### config.mk
export PLATFORM = ihp-sg13g2
export DESIGN_NAME = mem_access_ctrl
export DESIGN_NICKNAME = d
export VERILOG_FILES = /design/src/rtl/mem_access_ctrl_pkg.sv /design/src/rtl/mem_access_ctrl_lane_fmt.sv /design/src/rtl/mem_access_ctrl.sv
export SDC_FILE = /design/constraint.sdc
export NUM_CORES = 1
export LEC_CHECK = 0
export ABC_AREA = 1
export BUFFER_PORTS_ARGS = -buffer_cell sg13g2_buf_4
export CAP_MARGIN = 20
export CORE_MARGIN = 20
export CORE_UTILIZATION = 55
export DETAILED_ROUTE_END_ITERATION = 12
export GPL_TIMING_DRIVEN = 0
export PLACE_DENSITY = 0.85
export SLEW_MARGIN = 10
export SYNTH_ARGS = -nofsm -noshare
export SYNTH_HDL_FRONTEND = slang
export SYNTH_SLANG_ARGS = --single-unit
### constraint.sdc
create_clock -name clk -period 8.3 [get_ports clk]
set_clock_uncertainty 0.1 [all_clocks]
set_input_delay 0.83 -clock clk [delete_from_list [all_inputs] [get_ports clk]]
set_output_delay 0.83 -clock clk [all_outputs]
set_load 0.01 [all_outputs]
### src/rtl/mem_access_ctrl_pkg.sv
// Shared decode constants, FSM state encoding and fault causes for the
// data-memory access controller.
package mem_access_ctrl_pkg;

  localparam logic [6:0] OpcLoad  = 7'b0000011;
  localparam logic [6:0] OpcStore = 7'b0100011;

  localparam logic [2:0] F3Byte  = 3'b000;
  localparam logic [2:0] F3Half  = 3'b001;
  localparam logic [2:0] F3Word  = 3'b010;
  localparam logic [2:0] F3ByteU = 3'b100;
  localparam logic [2:0] F3HalfU = 3'b101;

  localparam logic [2:0] StIdle  = 3'd0;
  localparam logic [2:0] StIssue = 3'd1;
  localparam logic [2:0] StWait  = 3'd2;
  localparam logic [2:0] StDone  = 3'd3;
  localparam logic [2:0] StFault = 3'd4;

  localparam logic [1:0] CauseNone     = 2'b00;
  localparam logic [1:0] CauseMisalign = 2'b01;
  localparam logic [1:0] CauseTimeout  = 2'b10;
  localparam logic [1:0] CauseIllegal  = 2'b11;

  function automatic logic funct_illegal(input logic is_store, input logic [2:0] funct);
    logic bad;
    case (funct)
      F3Byte, F3Half, F3Word: bad = 1'b0;
      F3ByteU, F3HalfU:       bad = is_store;
      default:                bad = 1'b1;
    endcase
    return bad;
  endfunction

  // Access size comes from funct[1:0]; byte accesses can never be misaligned.
  function automatic logic access_misaligned(input logic [2:0] funct, input logic [1:0] off);
    logic mis;
    case (funct[1:0])
      2'b01:   mis = off[0];
      2'b10:   mis = (off != 2'b00);
      default: mis = 1'b0;
    endcase
    return mis;
  endfunction

endpackage

### src/rtl/mem_access_ctrl_lane_fmt.sv
// Combinational lane formatting: store byte enables and replication, load
// shift and extension, plus illegal/misaligned classification.
module mem_lane_fmt
  import mem_access_ctrl_pkg::*;
(
  input  logic [6:0]  opcode,
  input  logic [2:0]  funct,
  input  logic [1:0]  off,
  input  logic [31:0] wdata,
  input  logic [31:0] rdata,
  output logic        is_load,
  output logic        is_store,
  output logic        illegal,
  output logic        misaligned,
  output logic [3:0]  we,
  output logic [31:0] wdata_rep,
  output logic [31:0] load_data
);

  logic [15:0] sh;

  assign is_load    = (opcode == OpcLoad);
  assign is_store   = (opcode == OpcStore);
  assign illegal    = funct_illegal(is_store, funct);
  assign misaligned = access_misaligned(funct, off);
  assign sh         = 16'(rdata >> {off, 3'b000});

  always_comb begin
    we        = 4'b0000;
    wdata_rep = 32'h0;
    if (is_store) begin
      case (funct)
        F3Byte: begin
          we        = 4'b0001 << off;
          wdata_rep = {4{wdata[7:0]}};
        end
        F3Half: begin
          we        = 4'b0011 << off;
          wdata_rep = {2{wdata[15:0]}};
        end
        F3Word: begin
          we        = 4'b1111;
          wdata_rep = wdata;
        end
        default: ;
      endcase
    end
  end

  always_comb begin
    load_data = 32'h0;
    case (funct)
      F3Byte:  load_data = {{24{sh[7]}}, sh[7:0]};
      F3ByteU: load_data = {24'h0, sh[7:0]};
      F3Half:  load_data = {{16{sh[15]}}, sh[15:0]};
      F3HalfU: load_data = {16'h0, sh[15:0]};
      F3Word:  load_data = rdata;
      default: ;
    endcase
  end

endmodule

### src/rtl/mem_access_ctrl.sv
// Sequences one load or store at a time between the memory pipeline stage and
// a variable-latency data memory, with fault reporting and timeout.
module mem_access_ctrl
  import mem_access_ctrl_pkg::*;
#(
  parameter int unsigned TIMEOUT_CYCLES = 255,
  parameter int unsigned CNT_WIDTH      = 8
) (
  input  logic        clk,
  input  logic        rst,
  input  logic        req_valid,
  output logic        req_ready,
  input  logic [6:0]  req_opcode,
  input  logic [2:0]  req_funct,
  input  logic [31:0] req_addr,
  input  logic [31:0] req_wdata,
  input  logic [4:0]  req_rd,
  output logic        stall,
  output logic        resp_valid,
  output logic        resp_is_load,
  output logic [31:0] resp_rdata,
  output logic [4:0]  resp_rd,
  output logic        fault,
  output logic [1:0]  fault_cause,
  output logic        mem_req_valid,
  input  logic        mem_req_ready,
  output logic [31:0] mem_addr,
  output logic [3:0]  mem_we,
  output logic [31:0] mem_wdata,
  input  logic        mem_resp_valid,
  input  logic [31:0] mem_rdata
);

  localparam logic [CNT_WIDTH-1:0] TimeoutLast = CNT_WIDTH'(TIMEOUT_CYCLES - 1);

  logic [2:0]           state_q, state_d;
  logic [6:0]           opcode_q;
  logic [2:0]           funct_q;
  logic [31:0]          addr_q, wdata_q;
  logic [4:0]           rd_q;
  logic [1:0]           cause_q, cause_d;
  logic [31:0]          rdata_q, rdata_d;
  logic [CNT_WIDTH-1:0] cnt_q, cnt_d;

  logic        in_idle, accept, timeout_hit;
  logic [6:0]  fmt_opcode;
  logic [2:0]  fmt_funct;
  logic [1:0]  fmt_off;
  logic        fmt_is_load, fmt_is_store, fmt_illegal, fmt_misaligned;
  logic [3:0]  fmt_we;
  logic [31:0] fmt_wdata, fmt_load_data;

  assign in_idle = (state_q == StIdle);

  // In IDLE the formatter classifies the incoming request; afterwards it works
  // on the latched fields.
  assign fmt_opcode = in_idle ? req_opcode    : opcode_q;
  assign fmt_funct  = in_idle ? req_funct     : funct_q;
  assign fmt_off    = in_idle ? req_addr[1:0] : addr_q[1:0];

  mem_lane_fmt u_lane_fmt (
    .opcode     (fmt_opcode),
    .funct      (fmt_funct),
    .off        (fmt_off),
    .wdata      (wdata_q),
    .rdata      (mem_rdata),
    .is_load    (fmt_is_load),
    .is_store   (fmt_is_store),
    .illegal    (fmt_illegal),
    .misaligned (fmt_misaligned),
    .we         (fmt_we),
    .wdata_rep  (fmt_wdata),
    .load_data  (fmt_load_data)
  );

  assign accept      = in_idle && req_valid && (fmt_is_load || fmt_is_store);
  assign timeout_hit = (TIMEOUT_CYCLES != 0) && (cnt_q == TimeoutLast);

  always_comb begin
    state_d = state_q;
    cause_d = cause_q;
    rdata_d = rdata_q;
    cnt_d   = cnt_q;
    unique case (state_q)
      StIdle: begin
        if (accept) begin
          if (fmt_illegal) begin
            state_d = StFault;
            cause_d = CauseIllegal;
          end else if (fmt_misaligned) begin
            state_d = StFault;
            cause_d = CauseMisalign;
          end else begin
            state_d = StIssue;
            cause_d = CauseNone;
            cnt_d   = '0;
          end
        end
      end
      StIssue: begin
        cnt_d = cnt_q + CNT_WIDTH'(1);
        if (mem_req_ready) begin
          state_d = fmt_is_load ? StWait : StDone;
        end else if (timeout_hit) begin
          state_d = StFault;
          cause_d = CauseTimeout;
        end
      end
      StWait: begin
        cnt_d = cnt_q + CNT_WIDTH'(1);
        if (mem_resp_valid) begin
          state_d = StDone;
          rdata_d = fmt_load_data;
        end else if (timeout_hit) begin
          state_d = StFault;
          cause_d = CauseTimeout;
        end
      end
      StDone, StFault: state_d = StIdle;
      default:         state_d = StIdle;
    endcase
  end

  always_ff @(posedge clk or posedge rst) begin
    if (rst) begin
      state_q  <= StIdle;
      opcode_q <= '0;
      funct_q  <= '0;
      addr_q   <= '0;
      wdata_q  <= '0;
      rd_q     <= '0;
      cause_q  <= '0;
      rdata_q  <= '0;
      cnt_q    <= '0;
    end else begin
      state_q <= state_d;
      cause_q <= cause_d;
      rdata_q <= rdata_d;
      cnt_q   <= cnt_d;
      if (accept) begin
        opcode_q <= req_opcode;
        funct_q  <= req_funct;
        addr_q   <= req_addr;
        wdata_q  <= req_wdata;
        rd_q     <= req_rd;
      end
    end
  end

  assign req_ready     = in_idle;
  assign stall         = !in_idle;
  assign mem_req_valid = (state_q == StIssue);
  assign mem_addr      = mem_req_valid ? {addr_q[31:2], 2'b00} : 32'h0;
  assign mem_we        = mem_req_valid ? fmt_we : 4'b0000;
  assign mem_wdata     = mem_req_valid ? fmt_wdata : 32'h0;
  assign resp_valid    = (state_q == StDone);
  assign resp_is_load  = resp_valid && fmt_is_load;
  assign resp_rdata    = resp_is_load ? rdata_q : 32'h0;
  assign resp_rd       = rd_q;
  assign fault         = (state_q == StFault);
  assign fault_cause   = fault ? cause_q : CauseNone;

endmodule

==> Word level (Yosys, flattened, before mapping) <==
Index checks and enable logic that the tools add are counted.
{ "totals": {"regBits": 124, "input_bits": 116, "out_inout_bits": 113, "wordCells": 81} }
{ "classes": {"add_sub_neg": 1, "eq_ne": 18, "shift": 3, "muxes": 34, "reduce_logical": 16} }
{ "op_table": {"columns": ["operator", "n"], "rows": [
  ["one-hot mux 32 bit (5 select lines)", 1],
  ["2-to-1 mux 32 bit", 4],
  ["one-hot mux 32 bit (3 select lines)", 1],
  ["right shift 32 x 5 -> 16 bit", 1],
  ["2-to-1 mux 8 bit", 3],
  ["2-to-1 mux 3 bit", 7],
  ["one-hot mux 8 bit (2 select lines)", 1],
  ["2-to-1 mux 2 bit", 7],
  ["one-hot mux 4 bit (3 select lines)", 1],
  ["equality test 3 x 2 -> 1 bit (second input constant)", 3],
  ["equality test 3 bit (second input constant)", 3],
  ["one-hot mux 3 bit (3 select lines)", 1],
  ["adder 8 x 1 -> 8 bit (second input constant)", 1],
  ["equality test 8 bit (second input constant)", 1],
  ["2-to-1 mux 4 bit", 2],
  ["!= test 2 bit (second input constant)", 4],
  ["AND reduction 4 bit", 2],
  ["equality test 7 x 2 -> 1 bit (second input constant)", 1],
  ["equality test 7 x 6 -> 1 bit (second input constant)", 1],
  ["2-to-1 mux 7 bit", 1],
  ["equality test 3 x 1 -> 1 bit (second input constant)", 2],
  ["logical NOT 3 bit", 2],
  ["one-hot mux 2 bit (3 select lines)", 1],
  ["one-hot mux 1 bit (2 select lines)", 2],
  ["other kinds (14)", 19]
]} }

==> Longest topological paths before layout <==
Gate-level depths: netlist of the first run.
{ "depth": {"word_depth": 8, "depth_mapped": 15} }

==> By module <==
From an unflattened synthesis of the first run, not the netlist that was laid out.
{ "hier_totals": {"cells_unflattened": 890, "area_unflattened_um2": 12938.1} }
{ "modules_own_cells": {"columns": ["mod", "n_inst", "cells_each", "area_per_inst_um2"], "rows": [
  ["mem_access_ctrl", 1, 600, 10563.3],
  ["mem_lane_fmt", 1, 290, 2374.8]
]} }

==> Least setup slack after synthesis of the first run <==
Ideal clock, no wire load.
{ "synth_path": {"kind": "input-to-output", "start": "in req_opcode[4]", "end": "out mem_wdata[14]", "arrival_time_ns": 1.745, "t_required_ns": 7.370, "path_slack_ns": 5.625, "path_stages": 11, "n_path_buf": 2, "cell_sequence": "inv_1 nand2_1 nor2_1 nand3_1 nand2_1 nand3_1 nor3_1 buf_4 buf_4 nand2_1 nand3_1"} }
{ "synth_via": {"elab_chain_len": 4} }
{ "synth_lines": {"columns": ["item", "line", "text"], "rows": [
  ["from (decl)", "mem_access_ctrl.sv:13", "input logic [6:0] req_opcode,"],
  ["2-to-1 mux 7 bit", "mem_access_ctrl.sv:57", "assign fmt_opcode = in_idle ? req_opcode : opcode_q;"],
  ["equality test 7 x 6 -> 1 bit", "mem_access_ctrl_lane_fmt.sv:23", "assign is_store = (opcode == OpcStore);"],
  ["2-to-1 mux 32 bit", "mem_access_ctrl_lane_fmt.sv:31", "if (is_store) begin"],
  ["2-to-1 mux 32 bit", "mem_access_ctrl.sv:155", "assign mem_wdata = mem_req_valid ? fmt_wdata : 32'h0;"],
  ["to (decl)", "mem_access_ctrl.sv:29", "output logic [31:0] mem_wdata,"]
]} }
Every way passes these cells.

==> Final worst setup path of the first run <==
{ "layout_path": {"start": "reg state_q[0]", "end": "out mem_wdata[30]"} }
{ "layout_via": {"elab_chain_len": 6} }
{ "layout_lines": {"columns": ["item", "line", "text"], "rows": [
  ["from (decl)", "mem_access_ctrl.sv:36", "logic [2:0] state_q, state_d;"],
  ["from (signal assigned)", "mem_access_ctrl.sv:126", "state_q <= StIdle;"],
  ["from (signal assigned)", "mem_access_ctrl.sv:136", "state_q <= state_d;"],
  ["logical NOT 3 bit", "mem_access_ctrl.sv:53", "assign in_idle = (state_q == StIdle);"],
  ["2-to-1 mux 3 bit", "mem_access_ctrl.sv:58", "assign fmt_funct = in_idle ? req_funct : funct_q;"],
  ["equality test 3 x 2 -> 1 bit, or another cell as far along", "mem_access_ctrl_lane_fmt.sv:32", "case (funct)"],
  ["one-hot mux 32 bit (3 select lines)", "mem_access_ctrl_lane_fmt.sv:32", null],
  ["2-to-1 mux 32 bit", "mem_access_ctrl_lane_fmt.sv:31", null],
  ["2-to-1 mux 32 bit (*)", "mem_access_ctrl.sv:155", null]
]} }
Every way passes the cells marked *; elsewhere a longest branch is shown, timed or not.

==> results of run 1 <==
## synth_stat cells, types with 2 or more instances
cell,n
nor2b_1,42
inv_4,2
buf_2,4
a22oi_1,8
nand2b_1,6
mux2_1,37
nand2_1,149
dfrbpq_1,124
nand3_1,49
o21ai_1,33
a21o_1,4
a21oi_1,100
buf_1,30
nor2_1,121
buf_8,6
nor3_1,10
inv_1,130
nand2_2,5
buf_4,6
nand4_1,3
and2_1,2
nor2_2,7
## worst paths after layout
path,from,endpoint,depth (start not counted)
setup / recovery,state_q[0],mem_wdata[30],16
setup reg to reg,state_q[0],rdata_q[19],19
hold reg to reg,opcode_q[6],opcode_q[6],2
min in group asynchronous,rst,rdata_q[25],4
hold / removal,opcode_q[6],opcode_q[6],2
max in group asynchronous,rst,resp_rd[2],6
## sequential cells by signal (all words and copies together) (netlist names)
name      flops
rdata_q      32
wdata_q      32
opcode_q      7
resp_rd       5
cnt_q         8
cause_q       2
addr_q       32
funct_q       3
state_q       3
## metrics by stage
stage | std cells | cell area [µm²] | utilization, % | worst slack [ns] | total power [mW]
6_report | 1232 | 17820 | 80.47 | 4.615 | 2.587
3_3_place_gp | 1111 | 15800 | 71.35 | 4.223 | 1.738
5_1_grt | 1232 | 17820 | 80.47 | 4.394 | 2.705
2_1_floorplan | 885 | 12520 | - | 5.040 | 1.511
3_5_place_dp | 1179 | 16300 | 73.58 | 4.837 | 1.777
4_1_cts | 1232 | 17820 | 80.47 | 4.609 | 2.585
## logic make-up after synthesis
logic type,after synthesis
other,1
AOI/OAI and AO/OA,145
muxes,37
buffers and inverters,180
DFF,124
and+or+nand+nor,397
## metal layers
layer   up-vias  track usage (%)  part of all wire (%)
Metal5        -                0                     0
Metal4        0           0.2466                   4.0
Metal3      211            19.50                    45
Metal2     3169            30.78                    51
Metal1     3577                -                     -
## power breakdown
group | total (mW) | internal, mW | switching [mW]
Combinational | 0.705 | 0.298 | 0.406
Clock | 0.801 | 0.571 | 0.229
Sequential | 1.08 | 1.03 | 0.0487
## cell type report
cell class / instances / area share [%]
clock buffers: 49 / 8.439
inverters: 133 / 4.133
flip-flops and latches: 124 / 34.08
multi-input cells: 579 / 29.00
plain buffers: 47 / 2.962
tie cells: 2 / 0.08144
clock inverters: 4 / 0.1222
repair buffers: 294 / 21.17
## tightest hold or removal path, stage by stage (launching register included)
cell and delay, ns:
dfrbpq_1 0.17, inv_1 0.04, nor2_1 0.03
==> run summary, run 1 <==
synth-to-layout area growth -> 42.40%
Highest Clock Rate -> 271.4 MHz
final hold vios -> 0
total track usage -> 12.30%
predominant post-synthesis flop cell -> dfrbpq_1
TritonCTS Buffers -> 49
Clk Latency, worst-skew pair -> 0.36 ns
largest net degree at the start of global routing -> 17
RSZ-0062 raised after global routing -> false
core area -> 22150 µm²
Vias/cell -> 5.647
initial antenna violation count -> 0
CTS max path bufs -> 3
TritonRoute pass-1 iters -> 5
remaining global-route overflow -> 0
final setup vio count -> 0
total leakage power -> 446.3 nW
CP endpoint kind -> output pin
simple-gate area share of the yosys netlist -> 25.20%
Max-slew headroom -> 87.56%
yosys warns -> 1
Slew @ Worst Pin -> 0.3118 ns
Resize count post-CTS -> 0
Synth top area share -> 48.54%
post-synthesis mux area share -> 5.364%
Routed WL -> 33400 µm
initial core utilization -> 56.51%
flop-to-flop setup slack -> 5.90 ns
Multi-input gate area -> 5169 µm²
I/O pins -> 229
commonest cells after routing, fill and taps aside -> buf_4 (232), nand2_1 (149), inv_1 (134)
NumNets Final -> 1346
most common cell after layout, fill and taps aside -> buf_4
Worst path top cell family by delay -> buffers and inverters
Synth Register Bits -> 124
syn_area_per_cell -> 14.16 µm²
RePlAce Congestion -> 0.6062
via count -> 6957
largest family of logic cells by synthesized area -> simple AND/OR/NAND/NOR gates
Peak VDD IR -> 12250 µV
leading post-synthesis cells by cell area -> dfrbpq_1 (49%), nand2_1 (8.6%), a21oi_1 (7.2%)
Port Buffer Count -> 226
hpwl dp -> 26510 µm
Metal4 wire len -> 1342 µm
most frequent cell on the critical path -> buf_1
cell-by-cell trace of the critical path -> buf_16 > nor2_2 > buf_1 > nand2_2 > buf_8 > buf_1 > o21ai_1 > nand3_1 > nor3_1 > buf_4 > buf_1 > buf_4 > buf_1 > nand2_1 > nand3_1 > buf_4
wire per inst -> 27.11 µm
Routed Antenna Nets -> 0
slowest CP cell -> buf_1
row count -> 39
Die Span Y -> 190.9 µm
Die X -> 190.9 µm
Setup crit start kind -> register
synth unique cells -> 28
H-tree depth -> 5
xor and xnor area share after synthesis -> 0%
Syn Std Cell Area -> 12520 µm²
ANT cells -> 0
maxcap violations -> 0
sequential share of the synthesized area -> 48.54%
post-synthesis compound-gate area fraction -> 10.74%
Metal3 routed WL -> 15160 µm
register area -> 6075 µm²
Period minus WS final -> 3.685 ns
Setup TNS Final -> 0 ns
Power Density -> 145.2 nW/µm²
post-synthesis cell type with the largest combined area -> dfrbpq_1
CTS clk-pin slew, worst paths -> 0.02 ns
Sink Count -> 124
Tcrit/Tclk final -> 44.39%
max-fanout violation count -> 1
Hold Path Class -> reg -> reg
share of cells above drive strength 1 -> 25.00%
kind of critical path -> reg -> out
post-synthesis cell count -> 884
Die ar. -> 36420 µm²
DRT iter0 DRCs -> 533
Slew Limit Fails -> 0
global-route wire length before repair -> 50890 µm
tapcells inserted -> 0
required time worst endpoint -> 7.37 ns
slowest stage delay, CP -> 0.21 ns
status -> finished with violations
WP data arrival -> 2.75 ns
number of buffers added for setup after CTS -> 0
DRC viols -> 0
critical path peak fanout -> 8
CP bufs+invs -> 9
CTS tree -> built
hold slack -> 0.1754 ns
clk root buf -> buf_8
Hold-fix buffers, CTS -> 0
violated checks -> fanout limit
fillers -> 883
wl on Metal2 -> 16900 µm
vias in the first global route -> 7201
(Power assumes the default switching activity.)
==> inputs of run 2 (changes only) <==
CORE_UTILIZATION = 48   (was 55)
PLACE_DENSITY = 0.78   (was 0.85)
clock period = 2.95 ns   (was 8.3 ns; I/O delays follow)
==> run 2 against run 1 <==
  * The run still ends with fanout limit unresolved
  * Non-clock buffer count grew 49
  * Via count grew 3.3%
  * Worst hold slack lost 0.16 ns
  * Cell area grew 4.3%
  * Clock-buffer cell count is the same
  * Register-to-register slack lost 5.2 ns
  * Power grew to 2.8 times the previous value
  * Routed wire length grew 4.4%
  * Sequential power grew to 2.8 times the previous value
  * First-iteration DRC count shrank 29%
==> run summary, run 2 (same netlist as run 1, synthesis figures left out) <==
Routed WL -> 34890 µm
Power Density -> 395.0 nW/µm²
CTS clk-pin slew, worst paths -> 0.03 ns
DRC viols -> 0
tapcells inserted -> 0
WP data arrival -> 2.41 ns
placed insts -> 1179
violated checks -> fanout limit
synth-to-layout area growth -> 48.54%
Routed Antenna Nets -> 0
Worst path top cell family by delay -> buffers and inverters
RePlAce Congestion -> 0.6117
Clk Latency, worst-skew pair -> 0.37 ns
ANT cells -> 0
cell-by-cell trace of the critical path -> buf_16 > nor2_2 > buf_2 > nand2_2 > buf_8 > buf_2 > o21ai_1 > nand3_1 > buf_1 > nor2_2 > buf_8 > buf_1 > nand2_1 > o21ai_1 > buf_4
Max-slew headroom -> 88.36%
Top Registers -> addr_q (32), rdata_q (32), wdata_q (32)
Sink Count -> 124
Die X -> 201.5 µm
core area -> 25600 µm²
H-tree depth -> 5
final setup vio count -> 0
Hold Path Class -> in -> reg
remaining global-route overflow -> 0
Highest Clock Rate -> 356.7 MHz
required time worst endpoint -> 2.56 ns
largest net degree at the start of global routing -> 17
Port Buffer Count -> 226
wire per inst -> 27.23 µm
Setup crit start kind -> register
share of cells above drive strength 1 -> 24.75%
Metal4 wire len -> 1370 µm
Tcrit/Tclk final -> 95.02%
maxcap violations -> 0
CP endpoint kind -> output pin
slowest stage delay, CP -> 0.20 ns
initial antenna violation count -> 0
status -> finished with violations
TritonRoute pass-1 iters -> 5
Die ar. -> 40590 µm²
total track usage -> 11.20%
Cell Count, Final, Fillers Out -> 1281
critical path peak fanout -> 8
hpwl dp -> 26810 µm
vias in the first global route -> 7215
via count -> 7189
slowest CP cell -> dfrbpq_1
NumNets Final -> 1395
row count -> 42
initial core utilization -> 48.88%
clk root buf -> buf_8
commonest cells after routing, fill and taps aside -> buf_4 (232), nand2_1 (149), inv_1 (133)
Metal3 routed WL -> 15280 µm
Die Span Y -> 201.5 µm
CTS tree -> built
most common cell after layout, fill and taps aside -> buf_4
Peak VDD IR -> 8230 µV
wl on Metal2 -> 18230 µm
I/O pins -> 229
total leakage power -> 621.1 nW
Slew @ Worst Pin -> 0.2918 ns
post-layout util -> 72.60%
max-fanout violation count -> 1
global-route wire length before repair -> 50930 µm
TritonCTS Buffers -> 49
Period minus WS final -> 2.803 ns
Vias/cell -> 5.612
final hold vios -> 0
kind of critical path -> reg -> out
DRT iter0 DRCs -> 376
CP bufs+invs -> 8
CTS max path bufs -> 3
Slew Limit Fails -> 0
## run 2: cell count changes in the layout (fill, tap and decap cells not counted)
cell | before | now
nor3_2 | 1 | 2
nor3_1 | 10 | 9
buf_1 | 98 | 97
inv_2 | 1 | 2
dlygate4sd3_1 | 0 | 43
inv_1 | 134 | 133
buf_2 | 4 | 11
## run 2: power breakdown
part | internal [mW] | switching, mW | total [mW]
sequential | 2.90 | 0.137 | 3.04
clock | 1.61 | 0.657 | 2.27
combinational | 0.881 | 1.15 | 2.04
total | 5.39 | 1.95 | 7.34
## run 2: path summary, 6_finish.rpt
path / from / endpoint / slack (ns) / cells past startpoint
min in group asynchronous: rst / wdata_q[18] / 0.40 / 4
hold reg to reg: opcode_q[3] / opcode_q[3] / 0.18 / 2
hold / removal: req_wdata[18] / wdata_q[18] / 0.02 / 3
setup reg to reg: state_q[0] / rdata_q[22] / 0.69 / 19
setup / recovery: state_q[0] / mem_wdata[20] / 0.15 / 15
max in group asynchronous: rst / wdata_q[26] / 1.86 / 6
## run 2: worst register-to-register path, stage delays in order, from the launching register on
cell and delay, ns:
dfrbpq_1 0.20, buf_16 0.09, nor2_2 0.06, buf_2 0.13
nand2_2 0.09, buf_8 0.10, buf_2 0.11, nand2_1 0.06
nand2_2 0.11, inv_4 0.05, buf_1 0.16, nor2_2 0.07
buf_1 0.15, nand2_1 0.06, nand3_1 0.08, buf_4 0.11
buf_4 0.08, buf_1 0.13, a21oi_1 0.11, a21oi_1 0.09
## run 2: what timing repair did
| item | in CTS | in global routing |
|---|---|---|
| setup buffers | 4 | 2 |
| endpoints found under the hold margin | 27 | 16 |
| pin swaps | 3 | 4 |
| hold buffers | 27 | 16 |
| resized for setup | 4 | 5 |
| endpoints found under the setup margin | 24 | 46 |
## run 2: metal layers
| metal | GRT usage, % | part of all wire [%] | up-vias |
|---|---|---|---|
| Metal5 | 0 | 0.026 | - |
| Metal4 | 0.2538 | 3.9 | 2 |
| Metal3 | 17.77 | 44 | 220 |
| Metal2 | 27.88 | 52 | 3293 |
| Metal1 | - | - | 3674 |
## run 2: metrics by stage
step / total power [mW] / hold slack, ns / TNS (ns) / worst slack, ns / cell area, µm²
6_report: 7.343 / 0.01626 / 0 / 0.1469 / 18590
5_1_grt: 7.685 / -0.0008077 / -0.02976 / -0.01484 / 18590
4_1_cts: 7.307 / 0.0002491 / 0 / 0.05920 / 18300
3_5_place_dp: 5.002 / 0.1675 / 0 / 0.08733 / 16300
3_3_place_gp: 4.900 / 0.1645 / -77.79 / -0.6643 / 15800
2_1_floorplan: 4.251 / 0.1538 / 0 / 0.2249 / 12520
## run 2: final cells by class
| cell class | instances | area [µm²] |
|---|---|---|
| tie | 2 | 14.52 |
| sequential | 124 | 6075 |
| clock buffer | 49 | 1504 |
| clock inverter | 4 | 21.77 |
| inverter | 133 | 738.5 |
| multi-input combinational | 579 | 5176 |
| buffer | 47 | 528.0 |
| timing repair buffer | 343 | 4532 |
| fill | 1161 | 7014 |
